`src/rtl/freq_meter.sv`:
```
// freq_meter: gated frequency counter. Counts rising edges of the asynchronous
// sig_in over back-to-back windows of GATE_CYCLES clk_in cycles and publishes
// each window's count with a one-cycle freq_valid strobe.
// Optional feature macro: FREQ_METER_PERIOD_EN adds period_cycles/period_valid,
// the clk_in cycle count between consecutive rising edges while gating.
module freq_meter #(
  parameter int unsigned GATE_CYCLES = 50000,
  parameter int unsigned CNT_W       = 32
) (
  input  logic             clk_in,
  input  logic             rst_n,
  input  logic             en,
  input  logic             sig_in,
  output logic [CNT_W-1:0] freq_count,
  output logic             freq_valid,
  output logic             overflow,
`ifdef FREQ_METER_PERIOD_EN
  output logic [31:0]      period_cycles,
  output logic             period_valid,
`endif
  output logic             busy
);

  typedef enum logic [1:0] {
    IDLE = 2'd0,
    ARM  = 2'd1,
    GATE = 2'd2
  } state_e;

  localparam logic [31:0]      GATE_LAST = 32'(GATE_CYCLES - 1);
  localparam logic [CNT_W-1:0] CNT_MAX   = '1;

  state_e           state_q;
  logic [1:0]       arm_cnt_q;
  logic [31:0]      gate_cnt_q;
  logic [CNT_W-1:0] edge_cnt_q;
  logic             ovf_q;
  logic [CNT_W-1:0] freq_count_q;
  logic             freq_valid_q;
  logic             overflow_q;
  logic             busy_q;

  logic             sync1_q;
  logic             sync2_q;
  logic             prev_q;

  logic             edge_d;
  logic [CNT_W:0]   close_sum_d;
  logic             close_sat_d;
  logic             window_end_d;

  // Two-flop synchronizer plus a history flop for rising-edge detection.
  always_ff @(posedge clk_in or negedge rst_n) begin
    if (!rst_n) begin
      sync1_q <= 1'b0;
      sync2_q <= 1'b0;
      prev_q  <= 1'b0;
    end else begin
      sync1_q <= sig_in;
      sync2_q <= sync1_q;
      prev_q  <= sync2_q;
    end
  end

  // Edge pulse and the closing-cycle sum; an edge landing in the closing
  // cycle is folded into the window that is being published.
  always_comb begin
    edge_d       = sync2_q & ~prev_q;
    close_sum_d  = {1'b0, edge_cnt_q} + (CNT_W+1)'(edge_d);
    close_sat_d  = (close_sum_d >= {1'b0, CNT_MAX});
    window_end_d = (gate_cnt_q == GATE_LAST);
  end

  // Control FSM with window/edge counters and registered result outputs.
  always_ff @(posedge clk_in or negedge rst_n) begin
    if (!rst_n) begin
      state_q      <= IDLE;
      arm_cnt_q    <= '0;
      gate_cnt_q   <= '0;
      edge_cnt_q   <= '0;
      ovf_q        <= 1'b0;
      freq_count_q <= '0;
      freq_valid_q <= 1'b0;
      overflow_q   <= 1'b0;
      busy_q       <= 1'b0;
    end else begin
      freq_valid_q <= 1'b0;
      if (!en) begin
        state_q    <= IDLE;
        busy_q     <= 1'b0;
        arm_cnt_q  <= '0;
        gate_cnt_q <= '0;
        edge_cnt_q <= '0;
        ovf_q      <= 1'b0;
      end else begin
        case (state_q)
          IDLE: begin
            state_q   <= ARM;
            busy_q    <= 1'b1;
            arm_cnt_q <= '0;
          end
          ARM: begin
            if (arm_cnt_q == 2'd2) begin
              state_q    <= GATE;
              arm_cnt_q  <= '0;
              gate_cnt_q <= '0;
              edge_cnt_q <= '0;
              ovf_q      <= 1'b0;
            end else begin
              arm_cnt_q <= arm_cnt_q + 2'd1;
            end
          end
          GATE: begin
            if (window_end_d) begin
              // Publish and restart in the same edge so windows abut.
              freq_count_q <= close_sat_d ? CNT_MAX : close_sum_d[CNT_W-1:0];
              overflow_q   <= ovf_q | close_sat_d;
              freq_valid_q <= 1'b1;
              gate_cnt_q   <= '0;
              edge_cnt_q   <= '0;
              ovf_q        <= 1'b0;
            end else begin
              gate_cnt_q <= gate_cnt_q + 32'd1;
              if (edge_d && (edge_cnt_q != CNT_MAX)) begin
                edge_cnt_q <= edge_cnt_q + CNT_W'(1);
                if (edge_cnt_q == (CNT_MAX - CNT_W'(1))) begin
                  ovf_q <= 1'b1;
                end
              end
            end
          end
          default: begin
            state_q <= IDLE;
            busy_q  <= 1'b0;
          end
        endcase
      end
    end
  end

  assign freq_count = freq_count_q;
  assign freq_valid = freq_valid_q;
  assign overflow   = overflow_q;
  assign busy       = busy_q;

`ifdef FREQ_METER_PERIOD_EN
  logic [31:0] per_cnt_q;
  logic        per_run_q;
  logic [31:0] period_q;
  logic        period_valid_q;

  // Edge-to-edge cycle counter; the first edge in GATE only arms it.
  always_ff @(posedge clk_in or negedge rst_n) begin
    if (!rst_n) begin
      per_cnt_q      <= '0;
      per_run_q      <= 1'b0;
      period_q       <= '0;
      period_valid_q <= 1'b0;
    end else begin
      period_valid_q <= 1'b0;
      if ((state_q == GATE) && en) begin
        if (edge_d) begin
          per_cnt_q <= 32'd1;
          per_run_q <= 1'b1;
          if (per_run_q) begin
            period_q       <= per_cnt_q;
            period_valid_q <= 1'b1;
          end
        end else if (per_run_q && (per_cnt_q != '1)) begin
          per_cnt_q <= per_cnt_q + 32'd1;
        end
      end else begin
        per_cnt_q <= '0;
        per_run_q <= 1'b0;
      end
    end
  end

  assign period_cycles = period_q;
  assign period_valid  = period_valid_q;
`endif

endmodule

```
`config.mk`:
```
export PLATFORM = asap7
export DESIGN_NAME = freq_meter
export DESIGN_NICKNAME = d
export VERILOG_FILES = /design/src/rtl/freq_meter.sv
export SDC_FILE = /design/constraint.sdc
export NUM_CORES = 1
export LEC_CHECK = 0
export ABC_AREA = 1
export CORE_AREA = 1 1 17 17.2
export CORNER = BC
export DETAILED_ROUTE_END_ITERATION = 12
export DIE_AREA = 0 0 18 18.2
export DONT_BUFFER_PORTS = 1
export GPL_TIMING_DRIVEN = 1
export PLACE_DENSITY = 0.6
export SYNTH_ARGS = -nofsm -noshare
export SYNTH_HDL_FRONTEND = slang
export SYNTH_SLANG_ARGS = --single-unit
export TNS_END_PERCENT = 5
```
`constraint.sdc`:
```
# times in ps, capacitances in fF
create_clock -name clk_in -period 245 [get_ports clk_in]
set_input_delay 24.5 -clock clk_in [delete_from_list [all_inputs] [get_ports clk_in]]
set_output_delay 24.5 -clock clk_in [all_outputs]
set_load 1 [all_outputs]
```
; ---- Word level (Yosys, flattened, before mapping)
; Cells that the tools add are included.
[word_totals]
reg_bits = 107
input_bits = 4
out_inout_bits = 35
elab_cells = 67
[op_classes]
add_sub_neg = 4
n_lt_le_gt_ge = 1
n_eq_ne = 13
n_mux = 26
n_bitwise = 3
n_reduce_logical = 8
[ops]
columns = op, count
row1 = $mux W32, 7
row2 = $pmux W32 S2, 2
row3 = $add A32 B1 Y32 const B, 2
row4 = $add A32 B1 Y33, 1
row5 = $ge A33 B32 Y1 const B, 1
row6 = $eq A32 B16 Y1 const B, 1
row7 = $eq A32 B32 Y1 const B, 1
row8 = $ne A32 B32 Y1 const B, 1
row9 = $mux W1, 9
row10 = $mux W2, 4
row11 = $ne A4 B4 Y1 const B, 2
row12 = $ne A3 B1 Y1 const B, 2
row13 = $pmux W2 S3, 1
row14 = $reduce_and A3 Y1, 2
row15 = $eq A2 B2 Y1 const B, 2
row16 = $ne A2 B2 Y1 const B, 2
row17 = $pmux W1 S2, 2
row18 = $pmux W2 S2, 1
row19 = $reduce_and A2 Y1, 2
row20 = $reduce_and A4 Y1, 1
row21 = $ne A3 B3 Y1 const B, 1
row22 = $add A2 B1 Y2 const B, 1
row23 = $eq A2 B1 Y1 const B, 1
row24 = $logic_not A2 Y1, 1
row25 = other kinds (5), 5

; ---- Logic depth before layout (Yosys ltp)
; Gate-level depths: netlist of run 1.
[logic_depth]
depth_word = 7
depth_mapped = 15

; ---- Worst setup path after synthesis of run 1
; No wires, ideal clock.
[synth_path]
path_type = register to register
start = register edge_cnt_q[17]
end = register edge_cnt_q[15]
setup_time_ps = 15.6
arrival_ps = 252.8
slack_ps = -23.4
path_stages_with_launch = 10
cell_sequence = DFFASRHQNx1 > NOR2x1 > NAND2x1 > NOR2x1 > AND3x1 > AOI211x1 > AOI21x1 > INVx5 > BUFx4f > OAI21x1
[synth_between]
elab_chain_len = 4
[synth_lines]
columns = item, line_no
row1 = "start, declared", 36  ; logic [CNT_W-1:0] edge_cnt_q;
row2 = "start signal, assigned", 125  ; edge_cnt_q <= edge_cnt_q + CNT_W'(1);
row3 = $ne A32 B32 Y1, 124  ; if (edge_d && (edge_cnt_q != CNT_MAX)) begin
row4 = $logic_and A1 B1 Y1, 124
row5 = $ne A4 B4 Y1 (no line), n/a
row6 = $reduce_and A3 Y1 (no line), n/a
; Every way passes these cells.
; A chain may end at the register's enable or synchronous reset.

; ---- Final worst setup path of run 1
[layout_path]
start = register edge_cnt_q[14]
end = register freq_count_q[1], in the netlist freq_count[1]
[layout_between]
elab_chain_len = 3
[layout_lines]
columns = item, line_no
row1 = $add A32 B1 Y33, 69  ; close_sum_d = {1'b0, edge_cnt_q} + (CNT_W+1)'(edge_d);
row2 = $ge A33 B32 Y1, 70  ; close_sat_d = (close_sum_d >= {1'b0, CNT_MAX});
row3 = $mux W32, 116  ; freq_count_q <= close_sat_d ? CNT_MAX : close_sum_d[CNT_W-1:0];
row4 = "end signal, assigned", 116
row5 = "end, declared", 38  ; logic [CNT_W-1:0] freq_count_q;
; Every way passes these cells.

==> summary.txt, run 1 <==
Timing
  • Final hold slack: 0.4159 ps
  • Slew HR: ~3%
  • Final Cycle Share: 109.6%
  • Final Skew: 7.041 ps
  • Peak Freq: roughly 3700 MHz
  • Max Slew Vio Count: 0
  • Post-route setup slack: -23.56 ps
  • Fin. Hold Viols: 0
  • Actual slew at the worst max-slew pin: slightly above 300 ps
  • RSZ-0062 raised after global routing: yes
  • Setup violations, final: 50
  • Min Tclk post-route: 268.6 ps

Floorplan
  • Core ar.: around 250 um^2
  • Die width: 18 um
  • Die Height: roughly 18 um
  • DIE AREA: about 330 um^2
  • # IOs: 39
  • Initial Utilization: between 40% and 50%
  • Number of core rows: 59

Placed design
  • I/O Buffers: 0
  • Detailed placer's ending HPWL: ~1900 um
  • Final GP Congestion: between 0.5 and 0.6

Setup path
  • CP required: a little under 300 ps
  • Critical path capture point type: register
  • Worst-path maximum fanout: 12
  • Worst reg2reg endpoint: freq_count[1]
  • Reg-to-reg critical path startpoint: edge_cnt_q[14]
  • CP Data Arrival Time: ~320 ps
  • R2R cell count: 13
  • Reg2Reg Setup Slack: -24 ps
  • CP startpoint kind: register
  • Setup CP Type: register to register

Drt
  • Starting DRT DRC Count: about 140
  • Final ANT Viol Nets: 0
  • Via count: around 8000
  • DRC Markers: 0
  • DR WL/cell: between 1.5 and 2 um
  • Wire length on M3: ~1200 um
  • DRT Wirelength: between 2000 and 2500 um
  • WL M2: around 1000 um
  • M4 wire len: between 150 and 200 um
  • Avg Vias per Cell: approximately 6.3
  • Drt pass-1 iters: 3

Clocking
  • Clock Tree Buf Depth: 2
  • Clk root buf: BUFx4
  • TritonCTS Buffers: 9
  • Clk pin slew, worst setup/hold paths: between 20 and 30 ps
  • Worst-Skew Late Latency: between 50 and 60 ps
  • CTS tree: done
  • CTS sink count: about 110
  • H-tree depth: 3

Global routing
  • First-pass GRT wire length: 3840 um
  • Vias in the first global route: slightly above 7000
  • Total Routing Usage GR: under 10%
  • Largest net degree at the start of global routing: 89
  • Total grt overflow: 0

Power and ir drop
  • P_leak: between 0.08 and 0.09 uW
  • Maximum VDD drop: approximately 2.9 mV
  • Pwr/cell area: between 6000 and 7000 nW/um^2
  • Tot Pwr: slightly below 900 uW

Yosys
  • Yosys reg bits: roughly 110
  • Syn avg cell area: approximately 0.13 um^2
  • Netlist cell types: 37
  • Cells after Synth: a little under 900
  • Mapped Area: approximately 110 um^2
  • Ys Warns: 1
  • Register area share after synthesis: between 30% and 40%

Final layout
  • Final Util: 55.05%
  • Register area: 40.56 um^2
  • Area Overhead vs Synth: 22.99%
  • Final net count: 1150
  • Ant. Diodes: 0
  • Area of the multi-input gates: 64.56 um^2
  • Layout cell share with drive strength beyond 1: 32.67%
  • Filler Cell Count: approximately 1400

Run
  • Max Cap Viol: 0

Outcome
  • Status: finished, violations left
  • Failing checks: setup timing

Hold path
  • Hold WC Path Type: primary input to asynchronous set/reset pin
## cells in the final DEF (no fill, tap or decap), types with 9 or more instances in the layout
cell type    count
BUFx3          170
NOR2x1         157
DFFASRHQNx1    107
TIEHIx1        107
INVx1          101
NAND2x1         94
AOI21x1         53
OAI21x1         46
AND2x2          36
AND3x1          35
NAND2x2         32
XOR2x2          32
AO21x1          25
NOR2x2          19
OA21x2          17
BUFx6f          17
AND4x1          11
NAND3x1         10
BUFx2           10
BUFx4            9
## sequential cells by signal, indices dropped and copies added (netlist names)
register / flops
edge_cnt_q: 32
freq_valid: 1
busy: 1
sync1_q: 1
arm_cnt_q: 2
state_q: 2
ovf_q: 1
overflow: 1
gate_cnt_q: 32
sync2_q: 1
prev_q: 1
freq_count: 32
## repair_timing
item                       4_1_cts  5_1_grt
hold endpoints to repair       114        0
cloned                           0        1
pin swaps                        0        7
setup endpoints to repair       64       70
setup buffers                    4        0
hold buffers                    11        0
## cells by family after synthesis
group,share of synthesized area (%)
AOI/OAI and AO/OA,15.15
xor gates and xnor gates,5.225
buffers and inverters,8.049
DFF,35.71
other,0.03851
and+or+nand+nor,35.83
## cell type report
| cell class | count | area share, % |
|---|---|---|
| Tie cell | 107 | 3.350 |
| Clock inverter | 6 | 1.085 |
| Clock buffer | 10 | 0.8245 |
| Tap cell | 118 | 2.463 |
| Sequential cell | 107 | 29.04 |
| Inverter | 109 | 3.538 |
| Timing Repair Buffer | 201 | 13.49 |
| Multi-Input combinational cell | 611 | 46.22 |
## Yosys cell counts, drive strengths merged
| master | instances | area share (%) |
|---|---|---|
| AND2 | 37 | 2.9 |
| AND3 | 36 | 2.8 |
| AND4 | 12 | 1.1 |
| AND5 | 4 | 0.41 |
| AO21 | 26 | 2.0 |
| AO22 | 1 | 0.12 |
| AO32 | 2 | 0.21 |
| AOI21 | 53 | 5.4 |
| AOI211 | 1 | 0.15 |
| AOI22 | 1 | 0.13 |
| BUF | 40 | 3.7 |
| DFFASRHQN | 107 | 36 |
| INV | 109 | 4.3 |
| NAND2 | 126 | 11 |
| NAND3 | 10 | 1.4 |
| NOR2 | 176 | 14 |
| NOR3 | 5 | 0.71 |
| OA21 | 17 | 1.5 |
| OA211 | 2 | 0.21 |
| OAI21 | 46 | 4.7 |
| OAI22 | 5 | 0.64 |
| OR2 | 4 | 0.31 |
| OR3 | 2 | 0.15 |
| OR4 | 8 | 0.72 |
| TIEHI | 1 | 0.039 |
| XNOR2 | 5 | 0.71 |
| XOR2 | 32 | 4.5 |
## metrics by stage
step / setup slack, ps / TNS, ps / cells / area (um^2)
after floorplan: -20.26 / -1340 / 974 / 118.3
after global placement: -22.91 / -693.1 / 1237 / 134.7
after detailed placement: -22.29 / -656.4 / 1237 / 134.7
after CTS: -20.52 / -658.0 / 1268 / 139.0
after global routing: -31.58 / -1258 / 1269 / 139.7
final: -23.56 / -692.4 / 1269 / 139.7
## worst max-delay path, stage by stage, from the launching register on
cell and delay, ps:
DFFASRHQNx1 61, NOR2x1 19, NAND2x1 20, NOR2x1 20
BUFx3 20, AOI21x1 11, NOR2x1 12, NAND2x1 12
NOR2x1 10, NAND2x1 12, NOR2x1 9, AOI21x1 18
BUFx6f 21, AOI21x1 9
## worst max path at each step
stage	start	endpoint	cells past startpoint
final	edge_cnt_q[14]	freq_count[1]	13
after global routing	edge_cnt_q[14]	freq_count[15]	13
after detailed placement	edge_cnt_q[2]	freq_count[10]	14
after global placement	edge_cnt_q[2]	freq_count[7]	14
after floorplan	edge_cnt_q[17]	edge_cnt_q[21]	9
after CTS	edge_cnt_q[14]	freq_count[4]	13
## power by group
part / switching [uW] / leakage [uW] / total (uW) / internal, uW
Clock: 262 / 0.00151 / 405 / 143
Combinational: 76.1 / 0.0741 / 107 / 30.8
Sequential: 3.74 / 0.0107 / 372 / 369
Total: 342 / 0.0864 / 884 / 542
## routing by layer
metal,up-vias,GRT usage [%],part of all wire (%)
M1,3179,-,-
M2,4476,24.13,43
M3,344,18.14,48
M4,24,1.399,7.5
M5,0,1.600,1.2
M6,0,0,0
M7,-,0,0
Power figures use the tool's default switching activity.
==> run 2: changes to the inputs <==
--- a/config.mk
+++ b/config.mk
@@ -12,7 +12,7 @@
 export DIE_AREA = 0 0 18 18.2
 export DONT_BUFFER_PORTS = 1
 export GPL_TIMING_DRIVEN = 1
-export PLACE_DENSITY = 0.6
+export PLACE_DENSITY = 0.65
 export SYNTH_ARGS = -nofsm -noshare
 export SYNTH_HDL_FRONTEND = slang
 export SYNTH_SLANG_ARGS = --single-unit
==> run 2 against run 1 <==
Compared with the run above:
- critical path type unchanged
- global-route usage decreased by 0.11 points
- first-iteration DRC count decreased by 4.2%
- the flow still finishes with violations (setup timing)
- largest cell class unchanged
- utilization decreased by 0.21 points
- clock power increased by 1%
- register-to-register slack got worse by 4 ps
- power increased by 0.92%
- die area unchanged
- maximum frequency decreased by 1.6%
- sequential cell count unchanged
- critical path depth unchanged
==> summary.txt, run 2 (synthesized netlist as in run 1, its figures left out) <==
Final layout
  • Area of the multi-input gates: 64.27 um^2 (was 64.56 um^2)
  • Most frequent cells in the layout: BUFx3, NOR2x1, DFFASRHQNx1, TIEHIx1, INVx1 (unchanged)
  • Area Overhead vs Synth: 22.53% (was 22.99%)
  • Final Util: 54.84% (was 55.05%)
  • Final net count: 1149 (was 1150)
  • Ant. Diodes: 0 (unchanged)
  • Filler Cell Count: 1373 (was 1425)
  • Most common library cell in the layout ignoring fill and taps: BUFx3 (unchanged)
  • Layout cell share with drive strength beyond 1: 32.35% (was 32.67%)
  • Register area: 40.56 um^2 (unchanged)
  • Post-route cell area: 139.2 um^2 (was 139.7 um^2)

Placed design
  • I/O Buffers: 0 (unchanged)
  • Detailed placer's ending HPWL: 1898 um (was 1930 um)
  • Final GP Congestion: 0.5864 (was 0.5799)
  • DP Area: 134.5 um^2 (was 134.7 um^2)

Clocking
  • CTS sink count: 107 (unchanged)
  • H-tree depth: 3 (unchanged)
  • Clock Tree Buf Depth: 2 (unchanged)
  • Clk pin slew, worst setup/hold paths: 25 ps (about the same)
  • CTS tree: done (unchanged)
  • TritonCTS Buffers: 9 (unchanged)
  • Worst-Skew Late Latency: 54 ps (was 55 ps)
  • Clk root buf: BUFx4 (unchanged)

Timing
  • Setup violations, final: 62 (was 50)
  • Actual slew at the worst max-slew pin: 176.8 ps (was 310.5 ps)
  • Post-route setup slack: -27.87 ps (was -23.56 ps)
  • Slew HR: 44.76% (was 2.974%)
  • Fin. Hold Viols: 0 (unchanged)
  • Final Cycle Share: 111.4% (was 109.6%)
  • Max Slew Vio Count: 0 (unchanged)
  • Final Skew: 6.389 ps (was 7.041 ps)
  • Peak Freq: 3665 MHz (was 3724 MHz)
  • Min Tclk post-route: 272.9 ps (was 268.6 ps)
  • RSZ-0062 raised after global routing: yes (unchanged)

Drt
  • DRT Wirelength: 2373 um (was 2414 um)
  • DR WL/cell: 1.871 um (was 1.902 um)
  • Avg Vias per Cell: 6.347 (was 6.322)
  • Via count: 8048 (was 8023)
  • Starting DRT DRC Count: 137 (was 143)
  • Final ANT Viol Nets: 0 (unchanged)
  • Drt pass-1 iters: 4 (was 3)
  • DRC Markers: 0 (unchanged)

Power and ir drop
  • Psw: 334.5 uW (was 341.8 uW)
  • Pwr/cell area: 6413 nW/um^2 (was 6331 nW/um^2)
  • Maximum VDD drop: 3.647 mV (was 2.900 mV)
  • Sequential share of power: 41.8% (was 42.1%)
  • Power Internal: 558.0 uW (was 542.5 uW)
  • Gate power share: 12.3% (was 12.1%)
  • Clock Power Share: 46.0% (was 45.8%)
  • P_leak: 0.08536 uW (was 0.08636 uW)
  • Net Sw Frac: 37.47% (was 38.65%)

Setup path
  • CP Data Arrival Time: 323 ps (was 316 ps)
  • Setup CP Type: register to register (unchanged)
  • CP required: 295 ps (was 293 ps)
  • CP startpoint kind: register (unchanged)
  • Critical path capture point type: register (unchanged)
  • Worst-path maximum fanout: 14 (was 12)

Global routing
  • Total Routing Usage GR: 9.164% (was 9.269%)
  • First-pass GRT wire length: 3831 um (was 3840 um)
  • Total grt overflow: 0 (unchanged)
  • Largest net degree at the start of global routing: 93 (was 89)
  • Vias in the first global route: 7528 (was 7230)

Floorplan
  • Die width: 18 um (unchanged)
  • Initial Utilization: 44.76% (unchanged)
  • # IOs: 39 (unchanged)
  • DIE AREA: 327.6 um^2 (unchanged)
  • Die Height: 18.20 um (unchanged)
  • Core ar.: 253.8 um^2 (unchanged)
  • Number of core rows: 59 (unchanged)

Run
  • Max Cap Viol: 0 (unchanged)

Outcome
  • Status: finished, violations left (unchanged)
  • Failing checks: setup timing (unchanged)

Hold path
  • Hold WC Path Type: primary input to register (was primary input to asynchronous set/reset pin)
[run 2: cell types whose count changed in the layout (fill, tap and decap cells not counted), sizes merged]
| cell | change |
|---|---|
| CKINVDC | -1 |
[run 2: per-layer routing]
metal | wire length [um] | track usage (%) | vias up | share of wire [%]
M1 | - | - | 3177 | -
M2 | 982 | 23.03 | 4499 | 41
M3 | 1160 | 18.53 | 346 | 49
M4 | 203 | 1.758 | 24 | 8.6
M5 | 26 | 1.313 | 2 | 1.1
M6 | 0 | 0 | 0 | 0
M7 | 0 | 0 | - | 0
[run 2: area by class of cell]
class / count / share of cell area [%]
flip-flops and latches: 107 / 29.15
clock inverters: 5 / 0.9010
multi-input cells: 611 / 46.18
tie cells: 107 / 3.363
repair buffers: 200 / 13.41
well taps: 118 / 2.473
inverters: 109 / 3.573
clock buffers: 11 / 0.9534
[run 2: stage by stage]
stage	power, uW	TNS [ps]	instances	setup WS [ps]	hold slack [ps]
after floorplan	459.2	-1340	974	-20.26	7.597
after global placement	473.1	-534.2	1236	-17.70	14.58
after detailed placement	473.5	-611.4	1236	-20.38	14.58
after CTS	897.6	-792.9	1265	-26.24	2.511
after global routing	922.0	-1483	1268	-36.02	1.733
final	892.5	-961.9	1268	-27.87	4.325
[run 2: path summary, 6_finish.rpt]
path	start	endpoint	slack [ps]	depth (start not counted)
worst min-delay path	sig_in	sync1_q	4	4
worst max-delay path	edge_cnt_q[2]	freq_count[9]	-28	13
max in group asynchronous	rst_n	edge_cnt_q[31]	186	4
worst min register to register	sync1_q	sync2_q	31	1
min in group asynchronous	rst_n	edge_cnt_q[7]	5	3
worst max register to register	edge_cnt_q[2]	freq_count[9]	-28	13
[run 2: worst max-delay path, cell delays in order (launching register included)]
cell         delay, ps
DFFASRHQNx1         54
NOR2x1              25
NAND2x1             21
NOR2x1              22
NAND2x2             18
BUFx3               16
OAI21x1              7
NAND2x1             16
NOR3x1              14
NAND2x1             13
NOR2x1              10
AOI21x1             17
BUFx6f              22
AOI21x1              9
[run 2: timing repair]
item	in CTS	in global routing
endpoints found under the hold margin	113	0
hold buffers	11	0
pin swaps	3	6
endpoints found under the setup margin	60	84
setup buffers	2	3
cloned	0	0
[run 2: power by group through the flow]
stage                     sequential [uW]  combinational (uW)  clock, uW
final                                 373                 110        410
after global routing                  373                 115        434
after CTS                             373                 108        417
after detailed placement              385                88.1          0
after global placement                385                87.8          0
after floorplan                       385                74.1          0
==> run 3: changes to the inputs <==
--- a/config.mk
+++ b/config.mk
@@ -5,11 +5,10 @@
 export SDC_FILE = /design/constraint.sdc
 export NUM_CORES = 1
 export LEC_CHECK = 0
-export ABC_AREA = 1
-export CORE_AREA = 1 1 17 17.2
+export CORE_AREA = 1 1 15 15.2
 export CORNER = BC
 export DETAILED_ROUTE_END_ITERATION = 12
-export DIE_AREA = 0 0 18 18.2
+export DIE_AREA = 0 0 16 16.2
 export DONT_BUFFER_PORTS = 1
 export GPL_TIMING_DRIVEN = 1
 export PLACE_DENSITY = 0.65
==> run 3 against run 2 <==
Compared with the run above:
- the run still ends with setup timing unresolved
- clock skew is 2.1 ps lower
- cell count is 24% lower
- sequential cell count stayed put
- register-to-register slack worse by 13 ps
- clock power is 17% lower
- die area is 21% lower
- setup slack worse by 13 ps
- largest power group is now sequential cells
- largest cell class unchanged
==> summary.txt, run 3 <==
Outcome
  • Status: finished, violations left (unchanged)
  • Failing checks: setup timing (unchanged)

Yosys
  • Cells after Synth: 564 (was 868)
  • Netlist cell types: 47 (was 37)
  • Asr flop ratio synth: 100.0% (unchanged)
  • Synth area leaders: DFFASRHQNx1, AOI22x1, AND3x1 (was DFFASRHQNx1, NOR2x1, NAND2x1)
  • XOR/XNOR share of the synthesized area: 5.575% (was 5.225%)
  • Commonest cells post-synth: DFFASRHQNx1, INVx1, AND3x1 (was NOR2x1, DFFASRHQNx1, INVx1)
  • Complex-gate fraction of the synthesized area: 14.12% (was 15.15%)
  • Mapped Area: 86.82 um^2 (was 113.6 um^2)
  • Ys Warns: 1 (unchanged)
  • Syn avg cell area: 0.1539 um^2 (was 0.1309 um^2)
  • Cell with the most instances after synthesis: DFFASRHQNx1 (was NOR2x1)
  • Largest family of logic cells by synthesized area: simple AND/OR/NAND/NOR gates (unchanged)
  • Register area share after synthesis: 46.72% (was 35.71%)
  • Adder-cell area share of the yosys netlist: 0.1511% (was 0%)
  • Simple-gate portion of the synthesized area: 26.94% (was 35.83%)
  • Yosys reg bits: 107 (unchanged)
  • Commonest register cell after synthesis: DFFASRHQNx1 (unchanged)
  • Top-area cell type share of the netlist area: 46.72% (was 35.71%)
  • Synth area leader: DFFASRHQNx1 (unchanged)

Global routing
  • GR Util M3: 19.86% (was 18.53%)
  • M2 global-route usage: 19.57% (was 23.03%)
  • Total grt overflow: 0 (unchanged)
  • Vias in the first global route: 6181 (was 7528)
  • First-pass GRT wire length: 3044 um (was 3831 um)
  • M4 GRT Util: 1.539% (was 1.758%)
  • Largest net degree at the start of global routing: 103 (was 93)
  • Gr busiest metal: M3 (was M2)
  • Total Routing Usage GR: 8.857% (was 9.164%)

Clocking
  • Clock Tree Buf Depth: 2 (unchanged)
  • Clk pin slew, worst setup/hold paths: 24 ps (was 25 ps)
  • Worst-Skew Late Latency: 51 ps (was 54 ps)
  • Clk root buf: BUFx4 (unchanged)
  • CTS sink count: 107 (unchanged)
  • H-tree depth: 3 (unchanged)
  • CTS tree: done (unchanged)
  • TritonCTS Buffers: 9 (unchanged)

Final layout
  • Post-route cell area: 111.3 um^2 (was 139.2 um^2)
  • Ant. Diodes: 0 (unchanged)
  • Area Overhead vs Synth: 28.24% (was 22.53%)
  • Most common library cell in the layout ignoring fill and taps: BUFx3 (unchanged)
  • Layout cell share with drive strength beyond 1: 39.32% (was 32.35%)
  • Final net count: 856 (was 1149)
  • Most frequent cells in the layout: BUFx3, DFFASRHQNx1, TIEHIx1, INVx1, AND3x1 (was BUFx3, NOR2x1, DFFASRHQNx1, TIEHIx1, INVx1)
  • Final Util: 56.92% (was 54.84%)

Setup path
  • Max incr delay on CP: 48 ps (was 54 ps)
  • CP Data Arrival Time: 323 ps (about the same)
  • Setup CP Type: register to register (unchanged)
  • CP startpoint kind: register (unchanged)
  • CP Cell Sequence: OR4x2 -> OR5x1 -> OR4x1 -> XNOR2x2 -> OR5x1 -> OR4x1 -> OA211x2 -> AOI21x1 (was NOR2x1 -> NAND2x1 -> NOR2x1 -> NAND2x2 -> BUFx3 -> OAI21x1 -> NAND2x1 -> NOR3x1 -> NAND2x1 -> NOR2x1 -> AOI21x1 -> BUFx6f -> AOI21x1)
  • Worst-path maximum fanout: 6 (was 14)
  • Critical path capture point type: register (unchanged)
  • CP required: 283 ps (was 295 ps)
  • Slowest CP cell: OR5x1 (was DFFASRHQNx1)

Floorplan
  • Die Height: 16.20 um (was 18.20 um)
  • Die width: 16 um (was 18 um)
  • Number of core rows: 52 (was 59)
  • Initial Utilization: 44.39% (was 44.76%)
  • DIE AREA: 259.2 um^2 (was 327.6 um^2)
  • # IOs: 39 (unchanged)
  • Core ar.: 195.6 um^2 (was 253.8 um^2)

Drt
  • Starting DRT DRC Count: 118 (was 137)
  • DR WL/cell: 1.921 um (was 1.871 um)
  • DRC Markers: 0 (unchanged)
  • Avg Vias per Cell: 6.751 (was 6.347)
  • Via count: 6488 (was 8048)
  • Drt pass-1 iters: 4 (unchanged)
  • Final ANT Viol Nets: 0 (unchanged)
  • DRT Wirelength: 1846 um (was 2373 um)

Placed design
  • Setup Slack @ Placement: -40.64 ps (was -20.38 ps)
  • DP Area: 106.7 um^2 (was 134.5 um^2)
  • I/O Buffers: 0 (unchanged)
  • Final GP Congestion: 0.6024 (was 0.5864)
  • Detailed placer's ending HPWL: 1421 um (was 1898 um)

Power and ir drop
  • Maximum VDD drop: 2.766 mV (was 3.647 mV)
  • Tot Pwr: 829.1 uW (was 892.5 uW)
  • P_leak: 0.07536 uW (was 0.08536 uW)
  • Pwr/cell area: 7447 nW/um^2 (was 6413 nW/um^2)

Timing
  • Actual slew at the worst max-slew pin: 164.4 ps (was 176.8 ps)
  • Setup TNS: -1441 ps (was -961.9 ps)
  • Peak Freq: 3499 MHz (was 3665 MHz)
  • RSZ-0062 raised after global routing: yes (unchanged)
  • Final Cycle Share: 116.6% (was 111.4%)
  • Setup violations, final: 70 (was 62)
  • Fin. Hold Viols: 0 (unchanged)
  • Slew HR: 48.62% (was 44.76%)
  • Post-route setup slack: -40.79 ps (was -27.87 ps)
  • Final Skew: 4.291 ps (was 6.389 ps)
  • Min Tclk post-route: 285.8 ps (was 272.9 ps)
  • Max Slew Vio Count: 0 (unchanged)

Run
  • Max Cap Viol: 0 (unchanged)

Hold path
  • Hold WC Path Type: primary input to register (unchanged)
-- run 3: final cells by class --
| type | instances | area (um^2) |
|---|---|---|
| inverter | 58 | 2.537 |
| tie | 107 | 4.680 |
| clock buffer | 11 | 1.064 |
| multi-input combinational | 367 | 40.91 |
| sequential | 107 | 40.56 |
| tap | 104 | 3.033 |
| fill | 1017 | 84.26 |
| timing repair buffer | 202 | 17.90 |
| clock inverter | 5 | 0.6561 |
-- run 3: path summary, 6_finish.rpt --
| check | startpoint | to | slack [ps] | cells past startpoint |
|---|---|---|---|---|
| max reg2reg | edge_cnt_q[18] | overflow | -41 | 8 |
| min in group asynchronous | rst_n | freq_count[24] | 3 | 3 |
| max | edge_cnt_q[18] | overflow | -41 | 8 |
| max in group asynchronous | rst_n | gate_cnt_q[14] | 188 | 3 |
| min | en | arm_cnt_q[1] | 2 | 3 |
| min reg2reg | sync1_q | sync2_q | 32 | 1 |
-- run 3: cells by family (layout without fill, tap and decap cells) --
group	count (synthesis)	in the layout
AOI/OAI and AO/OA	97	97
xor gates and xnor gates	30	30
adders and majority gates	1	1
buffers and inverters	89	276
DFF	107	107
other	1	107
and+or+nand+nor	239	239
-- run 3: metrics by stage --
step | cells | hold WS [ps]
after floorplan | 670 | 7.597
after global placement | 915 | 14.61
after detailed placement | 915 | 14.61
after CTS | 961 | 0.9061
after global routing | 961 | 0.9910
final | 961 | 2.025
-- run 3: routing by layer --
layer  wire (um)  up-vias  share of wire [%]
M1             -     2473                  -
M2           670     3666                 36
M3          1011      323                 55
M4           137       26                7.4
M5            26        0                1.4
M6             0        0                  0
M7             0        -                  0
-- run 3: critical path, delay by kind of cell, from the launching register on --
| family | cells | cell delay, ps |
|---|---|---|
| XOR/XNOR | 1 | 22 |
| AND/OR/NAND/NOR | 5 | 171 |
| AO/OA/AOI/OAI | 2 | 32 |
| flip-flops | 1 | 46 |
-- run 3: report_power, final --
| part | switching (uW) | internal [uW] |
|---|---|---|
| clock network | 228 | 113 |
| logic | 48.9 | 18.9 |
| registers | 1.97 | 418 |
| total | 279 | 550 |
-- run 3: timing repair --
| item | CTS | global route |
|---|---|---|
| endpoints found under the hold margin | 115 | 0 |
| pin swaps | 46 | 12 |
| hold buffers | 15 | 0 |
| setup buffers | 15 | 0 |
| endpoints found under the setup margin | 72 | 73 |
